===== src/rtl/router_pkg.sv =====
// Shared router defaults and the VC identifier type used across input-buffer blocks.
package router_pkg;
  localparam int DATA_W_DEF = 64;
  localparam int NUM_VC_DEF = 2;
  localparam int DEPTH_DEF  = 4;

  // Width of a VC index; a single VC still needs a 1-bit select.
  function automatic int vc_width(input int n);
    int c;
    c = $clog2(n);
    return (c < 1) ? 1 : c;
  endfunction

  localparam int VC_W_DEF = vc_width(NUM_VC_DEF);
  typedef logic [VC_W_DEF-1:0] vc_id_t;
endpackage


===== src/rtl/vc_fifo.sv =====
// Single-VC flit FIFO: push/pop at the clock edge, registered occupancy, head visible the cycle after write.
// Push is ignored when full and pop is ignored when empty; the head reads as zero while empty.
module vc_fifo #(
  parameter int DATA_W = 64,
  parameter int DEPTH  = 4,
  localparam int PTR_W = $clog2(DEPTH),
  localparam int CNT_W = $clog2(DEPTH + 1)
) (
  input  logic              clk,
  input  logic              reset,
  input  logic              push,
  input  logic              pop,
  input  logic [DATA_W-1:0] din,
  output logic [DATA_W-1:0] head,
  output logic              full,
  output logic              empty,
  output logic [CNT_W-1:0]  count
);
  logic [DATA_W-1:0] mem [DEPTH];
  logic [PTR_W-1:0]  wr_ptr;
  logic [PTR_W-1:0]  rd_ptr;
  logic [CNT_W-1:0]  cnt;
  logic              do_push;
  logic              do_pop;

  assign full    = (cnt == CNT_W'(DEPTH));
  assign empty   = (cnt == '0);
  assign count   = cnt;
  assign do_push = push & ~full;
  assign do_pop  = pop & ~empty;
  // Storage is never cleared; the empty mask hides stale entries after reset.
  assign head    = empty ? '0 : mem[rd_ptr];

  always_ff @(posedge clk) begin
    if (do_push) mem[wr_ptr] <= din;
  end

  always_ff @(posedge clk) begin
    if (reset) begin
      wr_ptr <= '0;
      rd_ptr <= '0;
      cnt    <= '0;
    end else begin
      if (do_push) wr_ptr <= wr_ptr + PTR_W'(1);
      if (do_pop)  rd_ptr <= rd_ptr + PTR_W'(1);
      case ({do_push, do_pop})
        2'b10:   cnt <= cnt + CNT_W'(1);
        2'b01:   cnt <= cnt - CNT_W'(1);
        default: cnt <= cnt;
      endcase
    end
  end
endmodule


===== src/rtl/inbuf_vc_fifo.sv =====
// Router input buffer: one FIFO per VC, link writes into ext_vc, forward side pops int_vc.
// ri is ~full[ext_vc] combinationally; illegal VC indices or popping an empty VC set the sticky err.
module inbuf_vc_fifo
  import router_pkg::*;
#(
  parameter int DATA_W = DATA_W_DEF,
  parameter int NUM_VC = NUM_VC_DEF,
  parameter int DEPTH  = DEPTH_DEF,
  localparam int VC_W  = vc_width(NUM_VC),
  localparam int CNT_W = $clog2(DEPTH + 1)
) (
  input  logic                     clk,
  input  logic                     reset,
  input  logic                     si,
  output logic                     ri,
  input  logic [DATA_W-1:0]        di,
  input  logic [VC_W-1:0]          ext_vc,
  input  logic [VC_W-1:0]          int_vc,
  input  logic                     deq,
  output logic [NUM_VC-1:0]        full,
  output logic [NUM_VC-1:0]        empty,
  output logic [NUM_VC*CNT_W-1:0]  count,
  output logic [NUM_VC*DATA_W-1:0] q,
  output logic                     err
);
  localparam logic [VC_W:0] NUM_VC_L = (VC_W + 1)'(NUM_VC);

  logic              ext_ok;
  logic              int_ok;
  logic              ext_full;
  logic              int_empty;
  logic              proto_err;
  logic [NUM_VC-1:0] push;
  logic [NUM_VC-1:0] pop;

  assign ext_ok = ({1'b0, ext_vc} < NUM_VC_L);
  assign int_ok = ({1'b0, int_vc} < NUM_VC_L);

  // Out-of-range selects fall through to "full"/"empty", which blocks both ports.
  always_comb begin
    ext_full  = 1'b1;
    int_empty = 1'b1;
    for (int v = 0; v < NUM_VC; v++) begin
      if (ext_vc == VC_W'(v)) ext_full  = full[v];
      if (int_vc == VC_W'(v)) int_empty = empty[v];
    end
  end

  assign ri        = ext_ok & ~ext_full;
  assign proto_err = ~ext_ok | ~int_ok | (deq & int_empty);

  for (genvar v = 0; v < NUM_VC; v++) begin : g_vc
    assign push[v] = si & ri & (ext_vc == VC_W'(v));
    assign pop[v]  = deq & int_ok & ~empty[v] & (int_vc == VC_W'(v));

    vc_fifo #(
      .DATA_W (DATA_W),
      .DEPTH  (DEPTH)
    ) u_fifo (
      .clk   (clk),
      .reset (reset),
      .push  (push[v]),
      .pop   (pop[v]),
      .din   (di),
      .head  (q[v*DATA_W +: DATA_W]),
      .full  (full[v]),
      .empty (empty[v]),
      .count (count[v*CNT_W +: CNT_W])
    );
  end

  always_ff @(posedge clk) begin
    if (reset)          err <= 1'b0;
    else if (proto_err) err <= 1'b1;
  end
endmodule

===== config.mk =====
export PLATFORM = asap7
export DESIGN_NAME = inbuf_vc_fifo
export DESIGN_NICKNAME = d
export VERILOG_FILES = /design/src/rtl/router_pkg.sv /design/src/rtl/vc_fifo.sv /design/src/rtl/inbuf_vc_fifo.sv
export SDC_FILE = /design/constraint.sdc
export NUM_CORES = 1
export LEC_CHECK = 0
export BUFFER_PORTS_ARGS = -buffer_cell BUFx3_ASAP7_75t_R
export CAP_MARGIN = 30
export CELL_PAD_IN_SITES_DETAIL_PLACEMENT = 1
export CELL_PAD_IN_SITES_GLOBAL_PLACEMENT = 2
export CORE_UTILIZATION = 41
export CORNER = BC
export CTS_BUF_LIST = BUFx2_ASAP7_75t_R BUFx4_ASAP7_75t_R BUFx8_ASAP7_75t_R
export CTS_CLUSTER_SIZE = 8
export DETAILED_ROUTE_END_ITERATION = 8
export PLACE_DENSITY = 0.88
export SYNTH_ARGS = -nofsm -noshare
export SYNTH_HDL_FRONTEND = slang
export SYNTH_HIERARCHICAL = 1
export SYNTH_MINIMUM_KEEP_SIZE = 0
export SYNTH_SLANG_ARGS = --single-unit

===== constraint.sdc =====
# times in ps, capacitances in fF
create_clock -name clk -period 280 [get_ports clk]
set_input_delay 14 -clock clk [delete_from_list [all_inputs] [get_ports clk]]
set_output_delay 14 -clock clk [all_outputs]
set_load 2 [all_outputs]

---- After elaboration in Yosys (flattened, before gate mapping) ----
Memory sizes are Yosys's and may differ from the RTL's. A register that Yosys moved wholly into a read port is not among the register bits.
Index checks and enable logic that the tools add are counted.
word-level totals
  flip-flop bits (word level) ............. 15
  RAM bits ................................ 512
  input port bits ......................... 70
  output and inout bits ................... 140
  logic and storage cells ................. 60
  memories ................................ 2
operators by class
  add/subtract/negate cells ............... 8
  equal/unequal tests ..................... 6
  mux-type cells .......................... 14
  bitwise operators ....................... 19
  reductions and logical operators ........ 4
memory list
  name                words  bits a word  rd ports  clocked after memory_dff  write ports  RTL line       RTL
  g_vc[0].u_fifo.mem  4      64           1         1                         1            vc_fifo.sv:19  logic [DATA_W-1:0] mem [DEPTH];
  g_vc[1].u_fifo.mem  4      64           1         1                         1            vc_fifo.sv:19
operators by type and width
  kind                                                                   number
  64-bit two-way mux                                                     2
  1-bit AND                                                              12
  3-bit one-hot mux with 2 select lines                                  2
  2-bit by 1-bit adder with 2-bit output, second input constant          4
  2-bit two-way mux                                                      4
  1-bit NOT                                                              7
  3-bit by 1-bit adder with 3-bit output, second input constant          2
  3-bit equality test, second input constant                             2
  3-bit zero test                                                        2
  1-bit two-way mux                                                      6
  3-bit by 1-bit subtractor with 3-bit output, second input constant     2
  2-bit by 1-bit equality test with 1-bit output, second input constant  2
  2-bit equality test, second input constant                             2
  2-bit nonzero test                                                     2

---- Depth between registers and ports, before layout ----
Gate-level depths: netlist of run 1.
  word-level depth ........................ 8
  mapped depth ............................ 12
  gate-level depth less buffers ........... 8

---- By module ----
The synthesis of run 1 kept the hierarchy.
modules (own cells, without submodules)
  module         times used  cells an instance  area an instance (um2)
  vc_fifo        2           1396               180.952
  inbuf_vc_fifo  1           19                 1.589

---- Worst setup path before layout of run 1 ----
OpenSTA, ideal clock, no wires.
  path kind ............................... register to register
  from .................................... register g_vc[1].u_fifo.cnt[1]
  to ...................................... register g_vc[1].u_fifo.wr_ptr[1]
  setup time .............................. 15.1 ps
  arrival time ............................ 227.6 ps
  data required time ...................... 264.9 ps
  setup slack ............................. 37.4 ps
  cell stages (with the launch flop) ...... 12
  buffers on the path ..................... 4
  clock period less this slack ............ 242.6 ps
  cell sequence ........................... DFFHQNx1 -> NAND2x2 -> NOR2x1 -> INVx1 -> AND3x1 -> BUFx2 -> OA211x2 -> BUFx6f -> AND2x4 -> BUFx12f -> BUFx12f -> OA21x2
between the ends
  cells in the longest elaborated chain, start to end .. 6
RTL lines
  element                 RTL line             RTL
  start, declared         vc_fifo.sv:22        logic [CNT_W-1:0] cnt;
  start signal, assigned  vc_fifo.sv:47        2'b10: cnt <= cnt + CNT_W'(1);
  start signal, assigned  vc_fifo.sv:48        2'b01: cnt <= cnt - CNT_W'(1);
  start signal, assigned  vc_fifo.sv:49        default: cnt <= cnt;
  3-bit equality test     vc_fifo.sv:26        assign full = (cnt == CNT_W'(DEPTH));
  net full[1]             inbuf_vc_fifo.sv:20  output logic [NUM_VC-1:0] full,
  1-bit two-way mux       inbuf_vc_fifo.sv:44  if (ext_vc == VC_W'(v)) ext_full = full[v];
  1-bit NOT               inbuf_vc_fifo.sv:49  assign ri = ext_ok & ~ext_full;
  1-bit AND (2 in a row)  inbuf_vc_fifo.sv:53  assign push[v] = si & ri & (ext_vc == VC_W'(v));
  net push[1]             inbuf_vc_fifo.sv:33  logic [NUM_VC-1:0] push;
  1-bit AND               vc_fifo.sv:29        assign do_push = push & ~full;
  end signal, assigned    vc_fifo.sv:44        if (do_push) wr_ptr <= wr_ptr + PTR_W'(1);
  end, declared           vc_fifo.sv:20        logic [PTR_W-1:0] wr_ptr;
The timed path passes the listed nets, and every way through them passes these cells.
A chain may end at the register's enable or synchronous reset.

==> results of run 1 <==
-- worst reg2reg max path, stage by stage (launching register included) --
cell and delay, ps:
DFFHQNx2 54, NAND2x2 20, NOR2x1 16, INVx1 9, AND3x2 30, OA211x2 44, BUFx6f 29, NOR2x1 33
AO21x1 17, BUFx2 14
-- path summary, 6_finish.rpt --
path	from	end	slack, ps	cells past startpoint
min reg2reg	g_vc[1].u_fifo/mem[2][25]$_DFFE_PP_	g_vc[1].u_fifo/mem[2][25]$_DFFE_PP_	46	2
max	flip-flop	q[98]	9	4
min	di[12]	g_vc[0].u_fifo/mem[0][12]$_DFFE_PP_	6	5
max reg2reg	g_vc[1].u_fifo/count[1]$_SDFFE_PP0P_	g_vc[1].u_fifo/mem[0][59]$_DFFE_PP_	10	9
-- timing repair --
action / in CTS / in global routing
pin swaps: 0 / 4
gates resized for setup: 4 / 11
setup endpoints to repair: 83 / 105
hold buffers: 303 / 0
setup buffers: 4 / 4
endpoints found under the hold margin: 531 / 0
cloned: 0 / 0
-- registers in the layout (all words and copies together), names as in the netlist, named ones only --
name	flops
err	1
g_vc.u_fifo/rd_ptr	4
g_vc.u_fifo/count	6
g_vc.u_fifo/mem	512
g_vc.u_fifo/wr_ptr	4
-- per-layer routing --
metal / GRT usage / vias to the layer above / wire (um)
M7: 0 / - / 0
M6: 0 / 2 / 0
M5: 0.02330 / 4 / 255
M4: 0.02194 / 230 / 697
M3: 0.2325 / 1120 / 4634
M2: 0.2408 / 14830 / 3525
M1: - / 10270 / -
-- cells in the final DEF (no fill, tap or decap), types with 2 or more instances in the layout --
cell type and count:
DFFHQNx1 524, AO21x1 417, BUFx2 319, INVx1 280, OA211x2 266, BUFx3 265, NAND2x1 263, NOR2x1 262
AOI21x1 260, OA21x2 137, AO21x2 98, BUFx8 78, BUFx6f 28, AND2x2 13, INVx3 6, XNOR2x2 6
BUFx24 6, AND3x1 5, DFFHQNx2 5, NOR3x1 4, AND2x4 3, BUFx4f 3, INVx4 2, NAND3x2 2
NAND2x2 2, INVx2 2, OAI21x1 2, OR4x1 2, OR3x1 2, AND4x1 2, DFFHQNx3 2
-- per-stage QoR --
step	utilization	instance area, sq um
2_1_floorplan	-	363.5
3_3_place_gp	0.4324	378.0
3_5_place_dp	0.4324	378.0
4_1_cts	0.4759	416.0
5_1_grt	0.4771	417.0
6_report	0.4771	417.0
-- cell type report --
type / instances / area [sq um] / share of cell area
multi-input combinational: 1748 / 173.3 / 0.4156
sequential: 531 / 155.0 / 0.3716
timing repair buffer: 608 / 52.97 / 0.1270
clock buffer: 94 / 14.81 / 0.03552
inverter: 284 / 12.52 / 0.03003
tap: 273 / 7.961 / 0.01909
clock inverter: 6 / 0.4520 / 0.001084
-- cell families (layout without fill, tap and decap cells) --
logic type,count (synthesis),count (layout),synth area share
AOI/OAI and AO/OA,1181,1181,0.3362
and+or+nand+nor,561,561,0.1370
buffers and inverters,532,992,0.09819
DFF,531,531,0.4260
xor gates and xnor gates,6,6,0.002647
-- report_power, final --
| group | switching [mW] | internal (mW) | leakage (nW) |
|---|---|---|---|
| Sequential | 0.623 | 4.14 | 78.3 |
| Clock | 1.04 | 1.34 | 12.9 |
| Combinational | 0.906 | 1.41 | 168 |
| Total | 2.56 | 6.88 | 259 |
==> flow_summary.yaml, run 1 <==
status:
  status: "complete, no violations"
floorplan:
  initial_core_util: 0.4159
  placementRows: 109
  die_area_sq_um: 1010
  dieWidth_um: 31.78
  dieHeight_um: 31.78
  core-area_sq_um: 874.1
  ios: 210
route:
  wire_per_inst_um: 2.571
  dr.first_iter.drc_count: 573
  routed_via_density: 7.464
  drt-total-wl_um: 9113
  first_pass_iters: 4
  drtAntennaViolNets: 0
  vias: 26450
  drc: 0
power_and_ir_drop:
  peakVddDrop_mv: 5.896
  p_leak_nw: 259.5
  p_total_mw: 9.442
  pwr_density_cell_nw_per_um2: 22640
cts:
  clk_latency_ps: 68
  clock_sinks: 531
  clockBufferDepth: 3
  tritoncts: "built"
  clkTransAtPathRegs_ps: 10
  cts_root_buf: "BUFx8"
  cts_buffers: 76
  htreeDepth: 3
critical_path:
  cp.arrival_ps: 257
  critical_path.top_delay_family: "compound AO/OA/AOI/OAI gates"
  cp_max_fo: 64
  cpPeakStageDelay_ps: 54
  crit_slowest_cell: "OA211x2"
  start_kind: "flip-flop"
  crit_buf_inv: 2
  crit_path_end_kind: "primary output"
  worstPathRequired_ps: 266
  critical_path.cell_chain: "BUFx4f > OA211x2 > OA21x2 > BUFx3"
  path_class: "reg2out"
yosys:
  synth_most_common_cell: "DFFHQNx1"
  yosysTopAreaCell: "DFFHQNx1"
  yosys_warnings: 34
  synth_cells: 2811
  syn_avg_cell_area_sq_um: 0.1293
  yosysSeqAreaShare: 0.4260
  synth_commonest_cells: "531 x DFFHQNx1, 417 x AO21x1, 282 x INVx1, 266 x OA211x2, 263 x NAND2x1"
  netlist_area_sq_um: 363.5
  ys_types: 28
  ys.flop_type: "DFFHQNx1"
  ys_top_cells_by_area: "DFFHQNx1 43%, AO21x1 10%, OA211x2 8.5%"
  synth_top_area_share: 0.4260
  ys_seq_elements: 531
  postSynth.asyncResetShare: 0
  synth.net_count: 2881
flow_run:
  maxCapViolations: 0
sta:
  worstMarginPinSlew_ps: 158.9
  setup_slack_ps: 9.040
  fin_skew_ps: 4.795
  hold_violations: 0
  hold_slack_ps: 6.162
  finalMaxSlewViolations: 0
  relSlewSlack: 0.5035
  rsz0062_at_grt: "yes"
  setup_violations: 0
  fin_tns_setup_ps: 0
  fin_crit_sh: 0.9677
  max_freq_mhz: 3691
  fin_crit_ps: 271.0
grt:
  grt_usage: 0.1073
  overflow: 0
  grt_pass1_vias: 25880
  grt_max_degree: 68
  grt_pass1_wl_um: 13840
layout:
  stdcell_count: 3544
  layout-drive-gt1-share: 0.3815
  area_growth_pct: 14.72
  nets: 3319
  diodes: 0
  num-fill-cells: 5673
placement:
  dp_slack_ps: 8.523
  dp_hpwl_um: 5746
  placed_cells: 3132
  portBuffers: 209
  gp_congestion: 0.5594
min_path:
  worstHoldPathType: "in2reg"
Power figures use the tool's default switching activity.
==> inputs of run 2 (changes only) <==
- CORE_ASPECT_RATIO: default -> 0.5
- CORE_UTILIZATION: 41 -> 37
- PLACE_DENSITY: 0.88 -> 0.84
- clock period: 280 -> 240 ps (I/O delays scaled with it)
==> run 2 against run 1 <==
Net effect:
- the flow now finishes with violations (setup timing)
- clock-buffer cell count is the same
- combinational power is 17% higher
- via count rose by 4.1%
- worst hold slack worse by 1.9 ps
- non-clock buffer count increased by 113
- first-iteration DRC count is 13% higher
- global-route usage down 1.0 points
==> flow_summary.yaml, run 2 (synthesis results as in run 1) <==
status:
  status: "complete, but fails checks"
  violations: "setup timing"
sta:
  hold_violations: 0
  hold_slack_ps: 4.268
  finalMaxSlewViolations: 0
  relSlewSlack: 0.4833
  setup_slack_ps: -19.24
  max_freq_mhz: 3857
  fin_tns_setup_ps: -1390
  rsz0062_at_grt: "yes"
  fin_crit_ps: 259.2
  worstMarginPinSlew_ps: 165.3
  fin_skew_ps: 5.128
  fin_crit_sh: 1.080
  setup_violations: 125
cts:
  clockBufferDepth: 3
  clkTransAtPathRegs_ps: 10
  htreeDepth: 3
  clk_latency_ps: 69
  clock_sinks: 531
  cts_buffers: 76
  tritoncts: "built"
  cts_root_buf: "BUFx8"
route:
  highest_layer: "M7"
  vias: 27540
  wl_m4_um: 626
  drtAntennaViolNets: 0
  drc: 0
  wire_per_inst_um: 2.644
  first_pass_iters: 4
  drt-total-wl_um: 9476
  dr.first_iter.drc_count: 647
  m2Wirelength_um: 3881
  routed_via_density: 7.684
  wl_m3_um: 4629
critical_path:
  path_class: "reg2out"
  start_kind: "flip-flop"
  cpMostUsedCell: "BUFx12f"
  crit_buf_inv: 4
  cpPeakStageDelay_ps: 53
  crit_slowest_cell: "DFFHQNx3"
  worstPathRequired_ps: 228
  cp_max_fo: 7
  crit_path_end_kind: "primary output"
  critical_path.top_delay_family: "buffers and inverters"
  critical_path.cell_chain: "BUFx12f > BUFx12f > BUFx12f > NAND2x1 > OA211x2 > OA21x2 > BUFx3"
  cp.arrival_ps: 247
placement:
  placed_cells: 3101
  gp_congestion: 0.5419
  portBuffers: 209
  dp_hpwl_um: 5610
grt:
  overflow: 0
  grt_max_degree: 68
  grt_usage: 0.09711
  grt_pass1_vias: 25770
  grt_pass1_wl_um: 13980
layout:
  layout_commonest_cell: "DFFHQNx1"
  diodes: 0
  regMostFlops: "g_vc.u_fifo/mem"
  layout-drive-gt1-share: 0.4049
  stdcell_count: 3584
  most-common-layout-cells: "523 x DFFHQNx1, 417 x AO21x1, 323 x BUFx2, 281 x INVx1, 271 x BUFx3"
  area_growth_pct: 19.93
  nets: 3433
  largest_register_ffs: 512
floorplan:
  initial_core_util: 0.3754
  die_area_sq_um: 1119
  dieWidth_um: 46.33
  ios: 210
  placementRows: 81
  core-area_sq_um: 968.4
  dieHeight_um: 24.16
power_and_ir_drop:
  peakVddDrop_mv: 8.012
  pwr_density_cell_nw_per_um2: 25330
  p_leak_nw: 298.5
min_path:
  worstHoldPathType: "in2reg"
flow_run:
  maxCapViolations: 0
[run 2: through the flow]
step | setup slack, ps | util | cell area, sq um | power [mW]
2_1_floorplan | 0.05659 | - | 363.6 | 7.776
3_3_place_gp | 11.87 | 0.3922 | 379.8 | 8.075
3_5_place_dp | 8.843 | 0.3922 | 379.8 | 8.136
4_1_cts | -22.58 | 0.4439 | 429.8 | 11.02
5_1_grt | -29.79 | 0.4502 | 435.9 | 11.37
6_report | -19.24 | 0.4502 | 435.9 | 11.04
[run 2: path summary, 6_finish.rpt]
path,startpoint,endpoint,slack [ps],depth (start not counted)
worst max-delay path,flip-flop,q[47],-19,7
worst min-delay path,ext_vc,g_vc[1].u_fifo/count[2]$_SDFFE_PP0P_,4,5
worst max register to register,g_vc[1].u_fifo/count[1]$_SDFFE_PP0P_,g_vc[1].u_fifo/mem[2][24]$_DFFE_PP_,-0.8,10
worst min register to register,g_vc[1].u_fifo/mem[2][42]$_DFFE_PP_,g_vc[1].u_fifo/mem[2][42]$_DFFE_PP_,46,2
[run 2: timing repair]
| item | in CTS | in global routing |
|---|---|---|
| hold buffers | 308 | 0 |
| pin swaps | 21 | 18 |
| gates cloned | 35 | 13 |
| setup buffers | 17 | 14 |
| endpoints found under the hold margin | 531 | 0 |
| setup endpoints to repair | 128 | 232 |
| gates resized for setup | 154 | 62 |
[run 2: layer usage]
layer	GRT usage	vias to the layer above
M1	-	10490
M2	0.2291	15530
M3	0.2021	1207
M4	0.01701	311
M5	0.02322	2
M6	0	2
M7	0	-
[run 2: area by class of cell]
class / count / area (sq um)
clock inverter: 2 / 0.1604
timing repair buffer: 721 / 73.40
clock buffer: 94 / 14.92
sequential: 531 / 155.0
multi-input combinational: 1749 / 174.1
tap: 203 / 5.919
inverter: 284 / 12.50
fill: 5942 / 532.5
[run 2: power by group]
group | leakage [nW] | total, mW | internal [mW] | switching [mW]
Clock | 12.8 | 2.78 | 1.56 | 1.22
Combinational | 207 | 2.71 | 1.66 | 1.05
Sequential | 78.4 | 5.55 | 4.82 | 0.728
[run 2: worst reg2reg max path, stage delays in order (launching register included)]
cell	delay (ps)
DFFHQNx2	42
BUFx3	17
NAND2x2	10
NOR2x2	10
INVx1	9
AND3x2	25
OA211x2	28
AND2x4	19
BUFx6f	15
AO21x1	41
BUFx2	13
==> inputs of run 3 (changes only) <==
- CORE_UTILIZATION: 37 -> 35
- PLACE_DENSITY: 0.84 -> 0.81
==> run 3 against run 2 <==
Net effect:
- the run still ends with setup timing unresolved
- die area increased by 5.4%
- non-clock buffer count decreased by 7
- global-route usage decreased by 0.68 points
- worst hold slack improved by 4.0 ps
- setup slack got worse by 6.7 ps
- via count decreased by 1.3%
- routed wire length decreased by 1.9%
- clock skew increased by 1.3 ps
- final cell count decreased by 0.17%
- fmax decreased by 2.5%
- largest cell class unchanged
==> flow_summary.yaml, run 3 (synthesis results as in run 1) <==
placement:
  dp_slack_ps: 8.771
  portBuffers: 209
  dp_hpwl_um: 5555
  dpl-instance-area_sq_um: 379.6
  gp_congestion: 0.5269
power_and_ir_drop:
  p_sw_frac: 0.2714
  p_total_mw: 10.98
  p_leak_nw: 293.4
  p_sw_mw: 2.979
  pwr_density_cell_nw_per_um2: 25310
  p_int_mw: 7.998
  comb_power_share: 0.246
  peakVddDrop_mv: 6.899
  clockPowerShare: 0.249
  seqPwrFrac: 0.505
floorplan:
  initial_core_util: 0.3521
  dieWidth_um: 47.58
  ios: 210
  die_area_sq_um: 1179
  placementRows: 84
  dieHeight_um: 24.79
  core-area_sq_um: 1032
cts:
  clock_sinks: 531
  htreeDepth: 3
  cts_buffers: 76
  clk_latency_ps: 70
  clkTransAtPathRegs_ps: 10
  clockBufferDepth: 3
  cts_root_buf: "BUFx8"
  tritoncts: "built"
critical_path:
  r2r_slack_ps: -19
  r2r_cells: 9
  critical_path.top_delay_family: "flip-flops"
  cp.arrival_ps: 254
  worstPathRequired_ps: 228
  crit_buf_inv: 3
  cpPeakStageDelay_ps: 61
  start_kind: "flip-flop"
  cpMostUsedCell: "BUFx12f"
  r2r-end: "g_vc[1].u_fifo/mem[1][49]$_DFFE_PP_"
  crit_path_end_kind: "primary output"
  path_class: "reg2out"
  cp_max_fo: 13
  r2r_start: "g_vc[1].u_fifo/count[1]$_SDFFE_PP0P_"
  critical_path.cell_chain: "BUFx12f > BUFx12f > NAND2x1 > OA211x2 > OA21x2 > BUFx3"
  crit_slowest_cell: "DFFHQNx3"
grt:
  grt_pass1_vias: 25630
  grt_max_degree: 68
  grt_usage: 0.09026
  overflow: 0
  grt_pass1_wl_um: 13680
layout:
  regMostFlops: "g_vc.u_fifo/mem"
  num-fill-cells: 6238
  multi_input_area_sq_um: 174.2
  largest_register_ffs: 512
  seq_area_sq_um: 155.0
  layout-drive-gt1-share: 0.4033
  fin_area_sq_um: 433.6
  nets: 3425
  layout_commonest_cell: "DFFHQNx1"
  diodes: 0
  area_growth_pct: 19.29
  most-common-layout-cells: "521 x DFFHQNx1, 417 x AO21x1, 320 x BUFx2, 281 x INVx1, 281 x BUFx3"
route:
  first_pass_iters: 4
  routed_via_density: 7.600
  highest_layer: "M5"
  drtAntennaViolNets: 0
  m2Wirelength_um: 3773
  drt-total-wl_um: 9300
  drc: 0
  wl_m3_um: 4654
  wire_per_inst_um: 2.599
  vias: 27190
  wl_m4_um: 577
  dr.first_iter.drc_count: 527
min_path:
  hold_end: "g_vc[0].u_fifo/mem[3][22]$_DFFE_PP_"
  holdPathStages: 5
  min_from: "di[22]"
  worstHoldPathType: "in2reg"
sta:
  hold_violations: 0
  max_freq_mhz: 3761
  fin_crit_sh: 1.108
  rsz0062_at_grt: "yes"
  relSlewSlack: 0.4171
  fin_tns_setup_ps: -2189
  setup_violations: 162
  fin_skew_ps: 6.424
  worstMarginPinSlew_ps: 186.5
  fin_crit_ps: 265.9
  setup_slack_ps: -25.89
  finalMaxSlewViolations: 0
status:
  violations: "setup timing"
  status: "complete, but fails checks"
flow_run:
  maxCapViolations: 0
==> run 3: worst max-delay path by stage <==
stage / cells after the start / slack [ps] / startpoint / to
after floorplan: 12 / 0.06 / g_vc[0].u_fifo/count[0]$_SDFFE_PP0P_ / g_vc[0].u_fifo/wr_ptr[1]$_SDFFE_PP0P_
after global placement: 8 / 9 / g_vc[1].u_fifo/count[1]$_SDFFE_PP0P_ / g_vc[1].u_fifo/mem[1][24]$_DFFE_PP_
after detailed placement: 8 / 9 / g_vc[1].u_fifo/count[1]$_SDFFE_PP0P_ / g_vc[1].u_fifo/mem[1][24]$_DFFE_PP_
after CTS: 6 / -20 / flip-flop / q[21]
after global routing: 6 / -28 / flip-flop / q[93]
final: 6 / -26 / flip-flop / q[115]
==> run 3: routing by layer <==
layer  vias to the layer above  track usage
M7                           -            0
M6                           0            0
M5                           0      0.02033
M4                         321      0.01636
M3                        1158       0.1946
M2                       15250       0.2041
M1                       10470            -
==> run 3: area by class of cell <==
cell class              instances  share of cell area
repair buffers                714              0.1640
well taps                     211             0.01419
inverters                     284             0.02875
multi-input cells            1748              0.4018
clock inverters                 5           0.0009415
clock buffers                  85             0.03288
flip-flops and latches        531              0.3575
==> run 3: per-stage QoR <==
stage               utilization  std cells  hold slack [ps]
finish                   0.4200       3578            8.278
CTS                      0.4119       3535           0.3933
global placement         0.3677       3100            28.01
floorplan                     -       2811            8.008
global route             0.4200       3578            4.836
detailed placement       0.3677       3100            28.03
==> run 3: repair_timing <==
| action | 4_1_cts | 5_1_grt |
|---|---|---|
| hold buffers | 314 | 0 |
| setup buffers | 13 | 22 |
| resized for setup | 104 | 84 |
| pin swaps | 13 | 26 |
| hold endpoints to repair | 531 | 0 |
| setup endpoints to repair | 128 | 233 |
| cloned | 18 | 23 |
==> run 3: worst min-delay path, delay by kind of cell <==
kind                   cells  cell delay [ps]
buffers and inverters      4               53
AO/OA/AOI/OAI              1               19
==> run 3: power by group through the flow <==
stage          Combinational [mW]  Sequential (mW)  Clock, mW
2_1_floorplan                2.20             5.58          0
3_3_place_gp                 2.46             5.63          0
3_5_place_dp                 2.50             5.64          0
4_1_cts                      2.68             5.55       2.76
5_1_grt                      2.84             5.60       2.87
6_report                     2.70             5.55       2.73
